$ cat src/rtl/mem_port_arbiter_if.sv
// Requester, memory and status signals between the two access ports and the arbiter.
// slave is the arbiter side; master is the requester/memory side.
interface mem_port_arbiter_if #(
   parameter int AW = 9,
   parameter int DW = 16
);
   logic          m0_req;
   logic          m0_we;
   logic [AW-1:0] m0_addr;
   logic [DW-1:0] m0_wdata;
   logic          m0_ack;
   logic [DW-1:0] m0_rdata;
   logic          m1_req;
   logic          m1_we;
   logic [AW-1:0] m1_addr;
   logic [DW-1:0] m1_wdata;
   logic          m1_ack;
   logic [DW-1:0] m1_rdata;
   logic          mem_write;
   logic          mem_read;
   logic [AW-1:0] mem_addr;
   logic [DW-1:0] mem_din;
   logic [DW-1:0] mem_dout;
   logic          busy;
   logic          gnt_id;

   modport slave (
      input  m0_req, m0_we, m0_addr, m0_wdata,
      input  m1_req, m1_we, m1_addr, m1_wdata,
      input  mem_dout,
      output m0_ack, m0_rdata, m1_ack, m1_rdata,
      output mem_write, mem_read, mem_addr, mem_din,
      output busy, gnt_id
   );

   modport master (
      output m0_req, m0_we, m0_addr, m0_wdata,
      output m1_req, m1_we, m1_addr, m1_wdata,
      output mem_dout,
      input  m0_ack, m0_rdata, m1_ack, m1_rdata,
      input  mem_write, mem_read, mem_addr, mem_din,
      input  busy, gnt_id
   );
endinterface

$ cat src/rtl/mem_port_arbiter.sv
// Two-port arbiter/sequencer for a single-port 512x16 synchronous memory.
// ARB_ROUND_ROBIN_EN selects round-robin arbitration; otherwise port 0 has fixed priority.
module mem_port_arbiter #(
   parameter int AW = 9,
   parameter int DW = 16
) (
   input logic               clk,
   input logic               rst_b,
   mem_port_arbiter_if.slave bus
);

   typedef enum logic [1:0] {
      IDLE   = 2'd0,
      ACCESS = 2'd1,
      RESP   = 2'd2
   } state_t;

   state_t        state_q, state_d;
   logic          write_q, write_d;
   logic          read_q, read_d;
   logic [AW-1:0] addr_q, addr_d;
   logic [DW-1:0] din_q, din_d;
   logic          gnt_q, gnt_d;
   logic          busy_q, busy_d;
   logic [1:0]    ack_q, ack_d;
   logic [DW-1:0] rd0_q, rd0_d;
   logic [DW-1:0] rd1_q, rd1_d;
   logic          any_req;
   logic          win;
   logic          win_we;

   assign any_req = bus.m0_req | bus.m1_req;
   assign win_we  = win ? bus.m1_we : bus.m0_we;

`ifdef ARB_ROUND_ROBIN_EN
   logic rr_q, rr_d;

   // Under contention the port that did not win last time goes first.
   always_comb begin
      if (bus.m0_req && bus.m1_req)
         win = ~rr_q;
      else
         win = bus.m1_req;
   end
`else
   assign win = bus.m1_req & ~bus.m0_req;
`endif

   always_ff @(posedge clk or negedge rst_b) begin
      if (!rst_b) begin
         state_q <= IDLE;
         write_q <= 1'b0;
         read_q  <= 1'b0;
         addr_q  <= '0;
         din_q   <= '0;
         gnt_q   <= 1'b0;
         busy_q  <= 1'b0;
         ack_q   <= 2'b00;
         rd0_q   <= '0;
         rd1_q   <= '0;
`ifdef ARB_ROUND_ROBIN_EN
         rr_q    <= 1'b1;
`endif
      end else begin
         state_q <= state_d;
         write_q <= write_d;
         read_q  <= read_d;
         addr_q  <= addr_d;
         din_q   <= din_d;
         gnt_q   <= gnt_d;
         busy_q  <= busy_d;
         ack_q   <= ack_d;
         rd0_q   <= rd0_d;
         rd1_q   <= rd1_d;
`ifdef ARB_ROUND_ROBIN_EN
         rr_q    <= rr_d;
`endif
      end
   end

   always_comb begin
      state_d = state_q;
      write_d = write_q;
      read_d  = read_q;
      addr_d  = addr_q;
      din_d   = din_q;
      gnt_d   = gnt_q;
      ack_d   = 2'b00;
      rd0_d   = rd0_q;
      rd1_d   = rd1_q;
`ifdef ARB_ROUND_ROBIN_EN
      rr_d    = rr_q;
`endif
      unique case (state_q)
         IDLE: begin
            if (any_req) begin
               write_d = win_we;
               read_d  = ~win_we;
               addr_d  = win ? bus.m1_addr : bus.m0_addr;
               din_d   = win ? bus.m1_wdata : bus.m0_wdata;
               gnt_d   = win;
               state_d = ACCESS;
`ifdef ARB_ROUND_ROBIN_EN
               rr_d    = win;
`endif
            end
         end
         ACCESS: begin
            write_d = 1'b0;
            read_d  = 1'b0;
            state_d = RESP;
         end
         RESP: begin
            // mem_dout is the read word, or zero after a write.
            if (gnt_q) begin
               ack_d = 2'b10;
               rd1_d = bus.mem_dout;
            end else begin
               ack_d = 2'b01;
               rd0_d = bus.mem_dout;
            end
            state_d = IDLE;
         end
         default: begin
            write_d = 1'b0;
            read_d  = 1'b0;
            state_d = IDLE;
         end
      endcase
      busy_d = (state_d != IDLE);
   end

   assign bus.mem_write = write_q;
   assign bus.mem_read  = read_q;
   assign bus.mem_addr  = addr_q;
   assign bus.mem_din   = din_q;
   assign bus.busy      = busy_q;
   assign bus.gnt_id    = gnt_q;
   assign bus.m0_ack    = ack_q[0];
   assign bus.m1_ack    = ack_q[1];
   assign bus.m0_rdata  = rd0_q;
   assign bus.m1_rdata  = rd1_q;

endmodule

$ cat src/flat_wrapper.sv
// flat-port wrapper written by rule: the top's interface ports become plain ports
module mem_port_arbiter_flat 
#(
   parameter int AW = 9,
   parameter int DW = 16
)
  (clk, rst_b, bus_m0_req, bus_m0_we, bus_m0_addr, bus_m0_wdata, bus_m1_req, bus_m1_we, bus_m1_addr, bus_m1_wdata, bus_mem_dout, bus_m0_ack, bus_m0_rdata, bus_m1_ack, bus_m1_rdata, bus_mem_write, bus_mem_read, bus_mem_addr, bus_mem_din, bus_busy, bus_gnt_id);
  mem_port_arbiter_if #(.AW(AW), .DW(DW)) bus_i ();
  input logic clk;
  input logic rst_b;
  input wire logic [$bits(bus_i.m0_req)-1:0] bus_m0_req;
  input wire logic [$bits(bus_i.m0_we)-1:0] bus_m0_we;
  input wire logic [$bits(bus_i.m0_addr)-1:0] bus_m0_addr;
  input wire logic [$bits(bus_i.m0_wdata)-1:0] bus_m0_wdata;
  input wire logic [$bits(bus_i.m1_req)-1:0] bus_m1_req;
  input wire logic [$bits(bus_i.m1_we)-1:0] bus_m1_we;
  input wire logic [$bits(bus_i.m1_addr)-1:0] bus_m1_addr;
  input wire logic [$bits(bus_i.m1_wdata)-1:0] bus_m1_wdata;
  input wire logic [$bits(bus_i.mem_dout)-1:0] bus_mem_dout;
  output wire logic [$bits(bus_i.m0_ack)-1:0] bus_m0_ack;
  output wire logic [$bits(bus_i.m0_rdata)-1:0] bus_m0_rdata;
  output wire logic [$bits(bus_i.m1_ack)-1:0] bus_m1_ack;
  output wire logic [$bits(bus_i.m1_rdata)-1:0] bus_m1_rdata;
  output wire logic [$bits(bus_i.mem_write)-1:0] bus_mem_write;
  output wire logic [$bits(bus_i.mem_read)-1:0] bus_mem_read;
  output wire logic [$bits(bus_i.mem_addr)-1:0] bus_mem_addr;
  output wire logic [$bits(bus_i.mem_din)-1:0] bus_mem_din;
  output wire logic [$bits(bus_i.busy)-1:0] bus_busy;
  output wire logic [$bits(bus_i.gnt_id)-1:0] bus_gnt_id;
  assign bus_i.m0_req = bus_m0_req;
  assign bus_i.m0_we = bus_m0_we;
  assign bus_i.m0_addr = bus_m0_addr;
  assign bus_i.m0_wdata = bus_m0_wdata;
  assign bus_i.m1_req = bus_m1_req;
  assign bus_i.m1_we = bus_m1_we;
  assign bus_i.m1_addr = bus_m1_addr;
  assign bus_i.m1_wdata = bus_m1_wdata;
  assign bus_i.mem_dout = bus_mem_dout;
  assign bus_m0_ack = bus_i.m0_ack;
  assign bus_m0_rdata = bus_i.m0_rdata;
  assign bus_m1_ack = bus_i.m1_ack;
  assign bus_m1_rdata = bus_i.m1_rdata;
  assign bus_mem_write = bus_i.mem_write;
  assign bus_mem_read = bus_i.mem_read;
  assign bus_mem_addr = bus_i.mem_addr;
  assign bus_mem_din = bus_i.mem_din;
  assign bus_busy = bus_i.busy;
  assign bus_gnt_id = bus_i.gnt_id;
  mem_port_arbiter #(.AW(AW), .DW(DW)) u_core (.clk(clk), .rst_b(rst_b), .bus(bus_i));
endmodule
$ cat config.mk
export PLATFORM = asap7
export DESIGN_NAME = mem_port_arbiter_flat
export DESIGN_NICKNAME = d
export VERILOG_FILES = /design/src/rtl/mem_port_arbiter_if.sv /design/src/rtl/mem_port_arbiter.sv /design/src/flat_wrapper.sv
export SDC_FILE = /design/constraint.sdc
export NUM_CORES = 1
export LEC_CHECK = 0
export ABC_AREA = 1
export BUFFER_PORTS_ARGS = -buffer_cell BUFx2_ASAP7_75t_R
export CORE_MARGIN = 1
export CORE_UTILIZATION = 38
export CORNER = TC
export DETAILED_ROUTE_END_ITERATION = 8
export SYNTH_ARGS = -nofsm -noshare
export SYNTH_HDL_FRONTEND = slang
export SYNTH_SLANG_ARGS = --single-unit
export TNS_END_PERCENT = 30
$ cat constraint.sdc
# times in ps, capacitances in fF
create_clock -name clk -period 230 [get_ports clk]
set_input_delay 57.5 -clock clk [delete_from_list [all_inputs] [get_ports clk]]
set_output_delay 57.5 -clock clk [all_outputs]
set_load 1 [all_outputs]
==> results.md, run 1 <==
| Group | Metric | This run |
|---|---|---|
| worst setup path | Count of buffering cells on the critical path with inverters included | 2 |
| sta | Slew of the pin with the lowest slew margin | 146.0 ps |
| finish | Signed area change from the synthesized netlist to the final layout | 31.28% |
| finish | Top library cells by usage in the layout, fill and taps aside | BUFx2_ASAP7_75t_R (135), INVx1_ASAP7_75t_R (92), DFFASRHQNx1_ASAP7_75t_R (65), TIEHIx1_ASAP7_75t_R (65) |
| synthesis | Top-area cell type share of the netlist area | 45.10% |
| placed design | HPWL after DPL | 890.2 um |
| sta | Setup skew after layout | 3.314 ps |
| worst setup path | Number of cells on the critical path | 2 |
| clock tree | Clock latency of the later-clocked register in the worst-skew pair | 61 ps |
| die | Chip width | 13.99 um |
| min path | Class of the tightest hold or removal check | primary input to async pin |
| run status | Failing checks | negative setup slack |
| finish | Number of standard cells in the final layout excluding fillers | 703 |
| worst setup path | Kind of start point of the critical path | flop |
| sta | Max-slew violations | 0 |
| routing | Length of the first detailed-routing pass in iterations | 2 |
| die | Area inside the core boundary | 141.8 um^2 |
| worst setup path | Crit path max-delay cell type | DFFASRHQNx1_ASAP7_75t_R |
| synthesis | Yosys warnings | 1 |
| sta | Final setup margin | -0.3108 ps |
| routing | Total wirelength of the detailed-routed design | 1168 um |
| placed design | Placed cell areas | 69.52 um^2 |
| worst setup path | Worst Path Arrival | 173 ps |
| routing | Post-DR vias/cell | 5.735 |
| global routing | Via count of the first global-routing pass | 3933 |
| clock tree | Clock slew at the register clock pins of the worst setup and hold paths | 21 ps |
| sta | # setup viols final | 1 |
| die | Initial core utilization | 38.53% |
| placed design | Number of port buffers | 134 |
| routing | Vias after detailed routing | 4032 |
| finish | Most common cell after layout, fill and taps aside | BUFx2_ASAP7_75t_R |
| worst setup path | Endpoint type of the worst setup path | output pin |
| sta | RSZ-0062 raised after global routing | yes |
| die | Floorplan row count | 44 |
| synthesis | Portion of the post-synthesis area used by sequential elements | 45.10% |
| clock tree | Number of H-tree levels | 3 |
| placed design | Placement Setup Slack | 1.232 ps |
| clock tree | Number of sinks on the clock net | 65 |
| global routing | First-pass GRT wire length | 1948 um |
| worst setup path | Ordered cell list for the critical path | INVx6, BUFx6f |
| worst setup path | Crit path max fanout | 2 |
| die | Floorplan die height | 13.99 um |
| die | Number of placed I/O pins | 135 |
| routing | DR WL/cell | 1.661 um |
| clock tree | Maximum clock path buffer count | 2 |
| placed design | Routability Congestion | 0.5305 |
| finish | Final design area excluding fillers | 71.72 um^2 |
| sta | Final Critical Period | 230.3 ps |
| worst setup path | Data required time at the worst endpoint | 173 ps |
| synthesis | Count of mapped cells out of synthesis | 402 |
| worst setup path | Critical path class | flop to output pin |
| routing | Drt first-iter violations | 49 |
| sta | Crit share post-route | 100.1% |
| sta | Setup_tns | -0.3108 ps |
| flow run | Max-cap violation count | 0 |
| routing | Antenna Violating Nets Remaining | 0 |
| worst setup path | Crit-path max cell delay | 79 ps |
| finish | Antenna cells | 0 |
| synthesis | Average cell area after synthesis | 0.1359 um^2 |
| finish | Layout Nets | 682 |
| worst setup path | R2r worst-path depth | 6 |
| synthesis | Top cells by area, synth | DFFASRHQNx1_ASAP7_75t_R (45%), OAI21x1_ASAP7_75t_R (12%), AOI21x1_ASAP7_75t_R (11%) |
| placed design | Total placed cells including tap cells | 684 |
| sta | Max Clock Freq | 4342 MHz |
| synthesis | Leading area contributor after synthesis | DFFASRHQNx1_ASAP7_75t_R |
| run status | Outcome | finished, violations left |
| finish | Post-Route Utilization | 50.59% |
| pwr | Leakage power figure | 46.39 nW |
| clock tree | Hold buffers post-CTS | 0 |
| synthesis | Netlist Area Pre-Place | 54.63 um^2 |
| global routing | Gr usage total | 7.785% |
| worst setup path | Kind of cell adding the most delay to the critical path | flip-flops |
| finish | Layout cell share with drive strength beyond 1 | 30.57% |
| pwr | Power density normalized to cell area | 26330 nW/um^2 |
| pwr | Worst supply voltage drop on vdd | 0.006678 V |
| clock tree | CTS tree | done |
| clock tree | Root buffer selected by CTS | BUFx4_ASAP7_75t_R |
| synthesis | Synth cell types | 21 |
| sta | Worst-case headroom to the max-slew limit | 54.38% |
| global routing | GRT Residual Overflow | 0 |
| clock tree | CTS Buf Count | 9 |
| die | Full die area | 195.7 um^2 |
| synthesis | Post-synthesis sequential element count | 65 |
| routing | Detailed-route DRC error count | 0 |
| sta | Hold violation total from the final report | 0 |
| global routing | Largest net degree at the start of global routing | 66 |
## area by class of cell
type,instances,area (um^2)
Clock buffer,15,1.793
Clock inverter,1,0.07290
Fill cell,772,70.06
Inverter,95,4.272
Multi-Input combinational cell,216,22.77
Sequential cell,65,24.64
Tap cell,88,2.566
Tie cell,65,2.843
Timing Repair Buffer,158,12.76
## power by group
group	switching, mW	internal [mW]
sequential	0.0757	0.575
combinational	0.547	0.434
clock	0.116	0.142
## stage by stage
stage	hold slack (ps)	power (mW)
2_1_floorplan	36.34	1.372
3_3_place_gp	67.19	1.628
3_5_place_dp	67.76	1.636
4_1_cts	13.86	1.908
5_1_grt	5.744	1.980
6_report	7.167	1.888
## path summary, 6_finish.rpt
path	startpoint	end	slack, ps
setup / recovery	u_core.bus.gnt_id	bus_gnt_id	-0.3
hold / removal	rst_b	u_core.bus.m1_rdata[2]	7
setup reg to reg	u_core.bus.gnt_id	u_core.bus.m1_rdata[8]	8
hold reg to reg	u_core.bus.mem_addr[3]	u_core.bus.mem_addr[3]	67
max in group asynchronous	rst_b	u_core.bus.mem_din[8]	168
min in group clk	bus_m1_wdata[4]	u_core.bus.mem_din[4]	16
## sequential cells by signal, summed over array words and instances, names as in the netlist
register / cells
u_core.ack_q: 2
u_core.bus.m0_rdata: 16
u_core.bus.m1_rdata: 16
u_core.bus.mem_write: 1
u_core.bus.busy: 1
u_core.bus.gnt_id: 1
u_core.bus.mem_read: 1
u_core.state_q: 2
u_core.bus.mem_addr: 9
u_core.bus.mem_din: 16
## kinds of logic (layout without fill, tap and decap cells)
kind of cell / Yosys count / in the layout / share of synthesized area [%]
flops: 65 / 65 / 45.10
compound gates: 141 / 141 / 28.34
simple gates: 75 / 75 / 13.34
other cells: 1 / 65 / 0.08006
buf+inv: 120 / 269 / 13.13
## Yosys cell counts (all sizes together)
cell and n:
NAND3 2, AOI21 51, AND2 1, AND3 3, AO21 33, INV 95, DFFASRHQN 65, BUF 25
TIEHI 1, NAND2 66, OAI21 57, NOR2 3
## worst register-to-register path: cells and delay by family, from the launching register on
family / cells / stage delay (ps)
flops: 1 / 79
buf+inv: 3 / 65
simple gates: 3 / 61
## layer usage
metal | global-route usage (%) | part of all wire, % | up-vias | wire, um
M3 | 14.26 | 45 | 251 | 520
M6 | 0 | 0 | 0 | 0
M7 | 0 | 0 | - | 0
M2 | 17.13 | 38 | 2136 | 439
M1 | - | - | 1585 | -
M5 | 2.922 | 4.4 | 0 | 51
M4 | 4.146 | 13 | 60 | 156
## timing repair
action,in CTS,in global routing
setup buffers,3,0
endpoints found under the setup margin,8,1
endpoints found under the hold margin,0,0
resized for setup,2,0
(Power assumes the default switching activity.)
==> inputs of run 2 (changes only) <==
--- a/config.mk
+++ b/config.mk
@@ -7,8 +7,9 @@
 export LEC_CHECK = 0
 export ABC_AREA = 1
 export BUFFER_PORTS_ARGS = -buffer_cell BUFx2_ASAP7_75t_R
+export CORE_ASPECT_RATIO = 0.5
 export CORE_MARGIN = 1
-export CORE_UTILIZATION = 38
+export CORE_UTILIZATION = 35
 export CORNER = TC
 export DETAILED_ROUTE_END_ITERATION = 8
 export SYNTH_ARGS = -nofsm -noshare
==> results.md, run 2 (synthesis gave the netlist of run 1 again) <==
| Group | Metric | This run | vs previous |
|---|---|---|---|
| sta | Hold violation total from the final report | 0 | unchanged |
| routing | DR WL/cell | 1.780 um | +7.1% |
| placed design | Placed cell areas | 69.34 um^2 | -0.25% |
| sta | Slew of the pin with the lowest slew margin | 86.11 ps | -59.86 ps |
| die | Number of placed I/O pins | 135 | unchanged |
| pwr | Combinational Power Share | 52.2% | +0.3 points |
| sta | Max Clock Freq | 4333 MHz | -0.21% |
| finish | Layout Nets | 688 | +0.88% |
| clock tree | CTS tree | done |  |
| sta | RSZ-0062 raised after global routing | yes |  |
| pwr | Portion of total power attributed to the clock network | 13.7% | about the same |
| clock tree | Number of H-tree levels | 3 | unchanged |
| worst setup path | Crit path max fanout | 2 | unchanged |
| clock tree | Root buffer selected by CTS | BUFx4_ASAP7_75t_R |  |
| pwr | Sw Ratio | 39.58% | +0.51 points |
| worst setup path | Crit-path max cell delay | 79 ps | about the same |
| global routing | Via count of the first global-routing pass | 4047 | +2.9% |
| routing | M4 routed WL | 102 um | -35% |
| sta | Final Critical Period | 230.8 ps | +0.4917 ps |
| die | Area inside the core boundary | 152.1 um^2 | +7.3% |
| sta | Worst-case headroom to the max-slew limit | 73.09% | +19 points |
| sta | Max-slew violations | 0 | unchanged |
| worst setup path | Endpoint type of the worst setup path | output pin |  |
| flow run | Max-cap violation count | 0 | unchanged |
| min path | Class of the tightest hold or removal check | primary input to async pin |  |
| placed design | Routability Congestion | 0.5298 | -0.13% |
| pwr | Leakage power figure | 47.18 nW | +1.7% |
| sta | Final setup margin | -0.8025 ps | -0.4917 ps |
| placed design | Total placed cells including tap cells | 666 | -2.6% |
| placed design | Number of port buffers | 134 | unchanged |
| routing | Vias after detailed routing | 4068 | +0.89% |
| pwr | Sequential fraction of design power | 34.1% | -0.4 points |
| clock tree | Maximum clock path buffer count | 2 | unchanged |
| worst setup path | R2r worst-path depth | 6 | unchanged |
| worst setup path | Critical path class | flop to output pin |  |
| sta | # setup viols final | 2 | +1 |
| worst setup path | Internal reg-to-reg setup slack | -0.08 ps | -8 ps |
| die | Initial core utilization | 35.92% | -2.6 points |
| worst setup path | Worst Path Arrival | 173 ps | about the same |
| worst setup path | Kind of start point of the critical path | flop |  |
| global routing | First-pass GRT wire length | 1975 um | +1.4% |
| pwr | Worst supply voltage drop on vdd | 0.007304 V | +9.4% |
| finish | Signed area change from the synthesized netlist to the final layout | 30.99% |  |
| global routing | Largest net degree at the start of global routing | 33 | -50% |
| die | Floorplan die height | 10.83 um | -23% |
| clock tree | CTS Buf Count | 9 | unchanged |
| routing | Length of routed wiring on M2 | 453 um | +3.2% |
| worst setup path | Launch instance of the worst register-to-register path | u_core.bus.gnt_id |  |
| finish | Top library cells by usage in the layout, fill and taps aside | BUFx2_ASAP7_75t_R (134), INVx1_ASAP7_75t_R (92), DFFASRHQNx1_ASAP7_75t_R (65), TIEHIx1_ASAP7_75t_R (65) |  |
| placed design | HPWL after DPL | 937.9 um | +5.4% |
| worst setup path | Ordered cell list for the critical path | INVx6, BUFx6f |  |
| routing | Routed wl M3 | 582 um | +12% |
| routing | Total wirelength of the detailed-routed design | 1219 um | +4.4% |
| run status | Failing checks | negative setup slack |  |
| finish | Antenna cells | 0 | unchanged |
| finish | Number of standard cells in the final layout excluding fillers | 685 | -2.6% |
| global routing | GRT Residual Overflow | 0 | unchanged |
| worst setup path | Crit path max-delay cell type | DFFASRHQNx1_ASAP7_75t_R |  |
| finish | Area occupied by registers | 24.64 um^2 | unchanged |
| placed design | Placement Setup Slack | 11.44 ps | +10.20 ps |
| sta | Setup_tns | -0.8821 ps | -0.5713 ps |
| worst setup path | Data required time at the worst endpoint | 173 ps | about the same |
| clock tree | Clock slew at the register clock pins of the worst setup and hold paths | 22 ps | about the same |
| routing | Length of the first detailed-routing pass in iterations | 2 | unchanged |
| pwr | Switching pwr | 0.7551 mW | +2.4% |
| finish | Layout cell share with drive strength beyond 1 | 31.40% | +0.83 points |
| worst setup path | End of the worst register-to-register path | u_core.bus.m1_rdata[11] |  |
| finish | Final design area excluding fillers | 71.56 um^2 | -0.22% |
| sta | Setup skew after layout | 3.558 ps | +0.2443 ps |
| routing | Antenna Violating Nets Remaining | 0 | unchanged |
| global routing | Gr usage total | 7.249% | -0.54 points |
| die | Chip width | 19.67 um | +41% |
| routing | Detailed-route DRC error count | 0 | unchanged |
| finish | Footprint of the multi-input gates | 22.79 um^2 | about the same |
| clock tree | Hold buffers post-CTS | 0 | unchanged |
| finish | Number of filler cells placed in the layout | 855 | +11% |
| run status | Outcome | finished, violations left |  |
| pwr | Power density normalized to cell area | 26660 nW/um^2 | +1.3% |
| die | Full die area | 213.1 um^2 | +8.9% |
| die | Floorplan row count | 32 | -27% |
| finish | Most common cell after layout, fill and taps aside | BUFx2_ASAP7_75t_R |  |
| clock tree | Clock latency of the later-clocked register in the worst-skew pair | 62 ps | about the same |
| sta | Crit share post-route | 100.3% | +0.21 points |
| clock tree | Number of sinks on the clock net | 65 | unchanged |
| routing | Drt first-iter violations | 67 | +37% |
| routing | Post-DR vias/cell | 5.939 | +3.5% |
| pwr | Design internal power | 1.153 mW | +0.21% |
-- run 2: changes by cell type in the layout (fill, tap and decap cells not counted), sizes merged --
cell | before | now
BUF | 173 | 177
INV | 96 | 98
-- run 2: repair_timing --
| item | CTS | global route |
|---|---|---|
| resized for setup | 2 | 3 |
| setup buffers | 2 | 0 |
| endpoints found under the setup margin | 1 | 17 |
| gates cloned | 0 | 1 |
| pin swaps | 0 | 0 |
-- run 2: routing by layer --
metal	global-route usage, %	vias to the layer above
M1	-	1597
M2	15.22	2152
M3	14.22	218
M4	2.814	99
M5	3.394	2
M6	0	0
M7	0	-
-- run 2: worst max path at each step --
stage | slack (ps) | start | endpoint | cells past startpoint
after floorplan | 11 | u_core.state_q[1] | u_core.bus.m1_rdata[10] | 6
after global placement | 14 | bus_m1_req | u_core.bus.mem_read | 6
after detailed placement | 11 | bus_m1_req | u_core.bus.mem_write | 6
after CTS | -2 | u_core.bus.gnt_id | bus_gnt_id | 2
after global routing | -7 | u_core.bus.gnt_id | bus_gnt_id | 2
final | -0.8 | u_core.bus.gnt_id | bus_gnt_id | 2
-- run 2: per-stage QoR --
step | hold slack, ps | total power [mW] | utilization [%]
2_1_floorplan | 36.34 | 1.372 | -
3_5_place_dp | 67.20 | 1.653 | 45.59
3_3_place_gp | 67.15 | 1.644 | 45.59
4_1_cts | 1.514 | 1.922 | 46.96
6_report | 3.010 | 1.908 | 47.05
5_1_grt | 1.237 | 1.995 | 47.05
-- run 2: power by group through the flow --
stage,clock [mW],combinational (mW),sequential (mW)
global route,0.276,1.06,0.661
CTS,0.265,1.01,0.652
global placement,0,0.983,0.662
floorplan,0,0.723,0.649
finish,0.261,0.997,0.650
detailed placement,0,0.990,0.663
-- run 2: worst max-delay path: cells and delay by family (launching register included) --
| family | cells | cell delay, ps |
|---|---|---|
| buffers and inverters | 2 | 32 |
| flip-flops | 1 | 79 |
-- run 2: area by class of cell --
| class | instances | area share [%] |
|---|---|---|
| Sequential cell | 65 | 34.43 |
| Tap cell | 64 | 2.608 |
| Timing Repair Buffer | 164 | 18.60 |
| Clock buffer | 13 | 2.241 |
| Tie cell | 65 | 3.973 |
| Clock inverter | 3 | 0.3260 |
| Multi-Input combinational cell | 216 | 31.85 |
| Inverter | 95 | 5.970 |
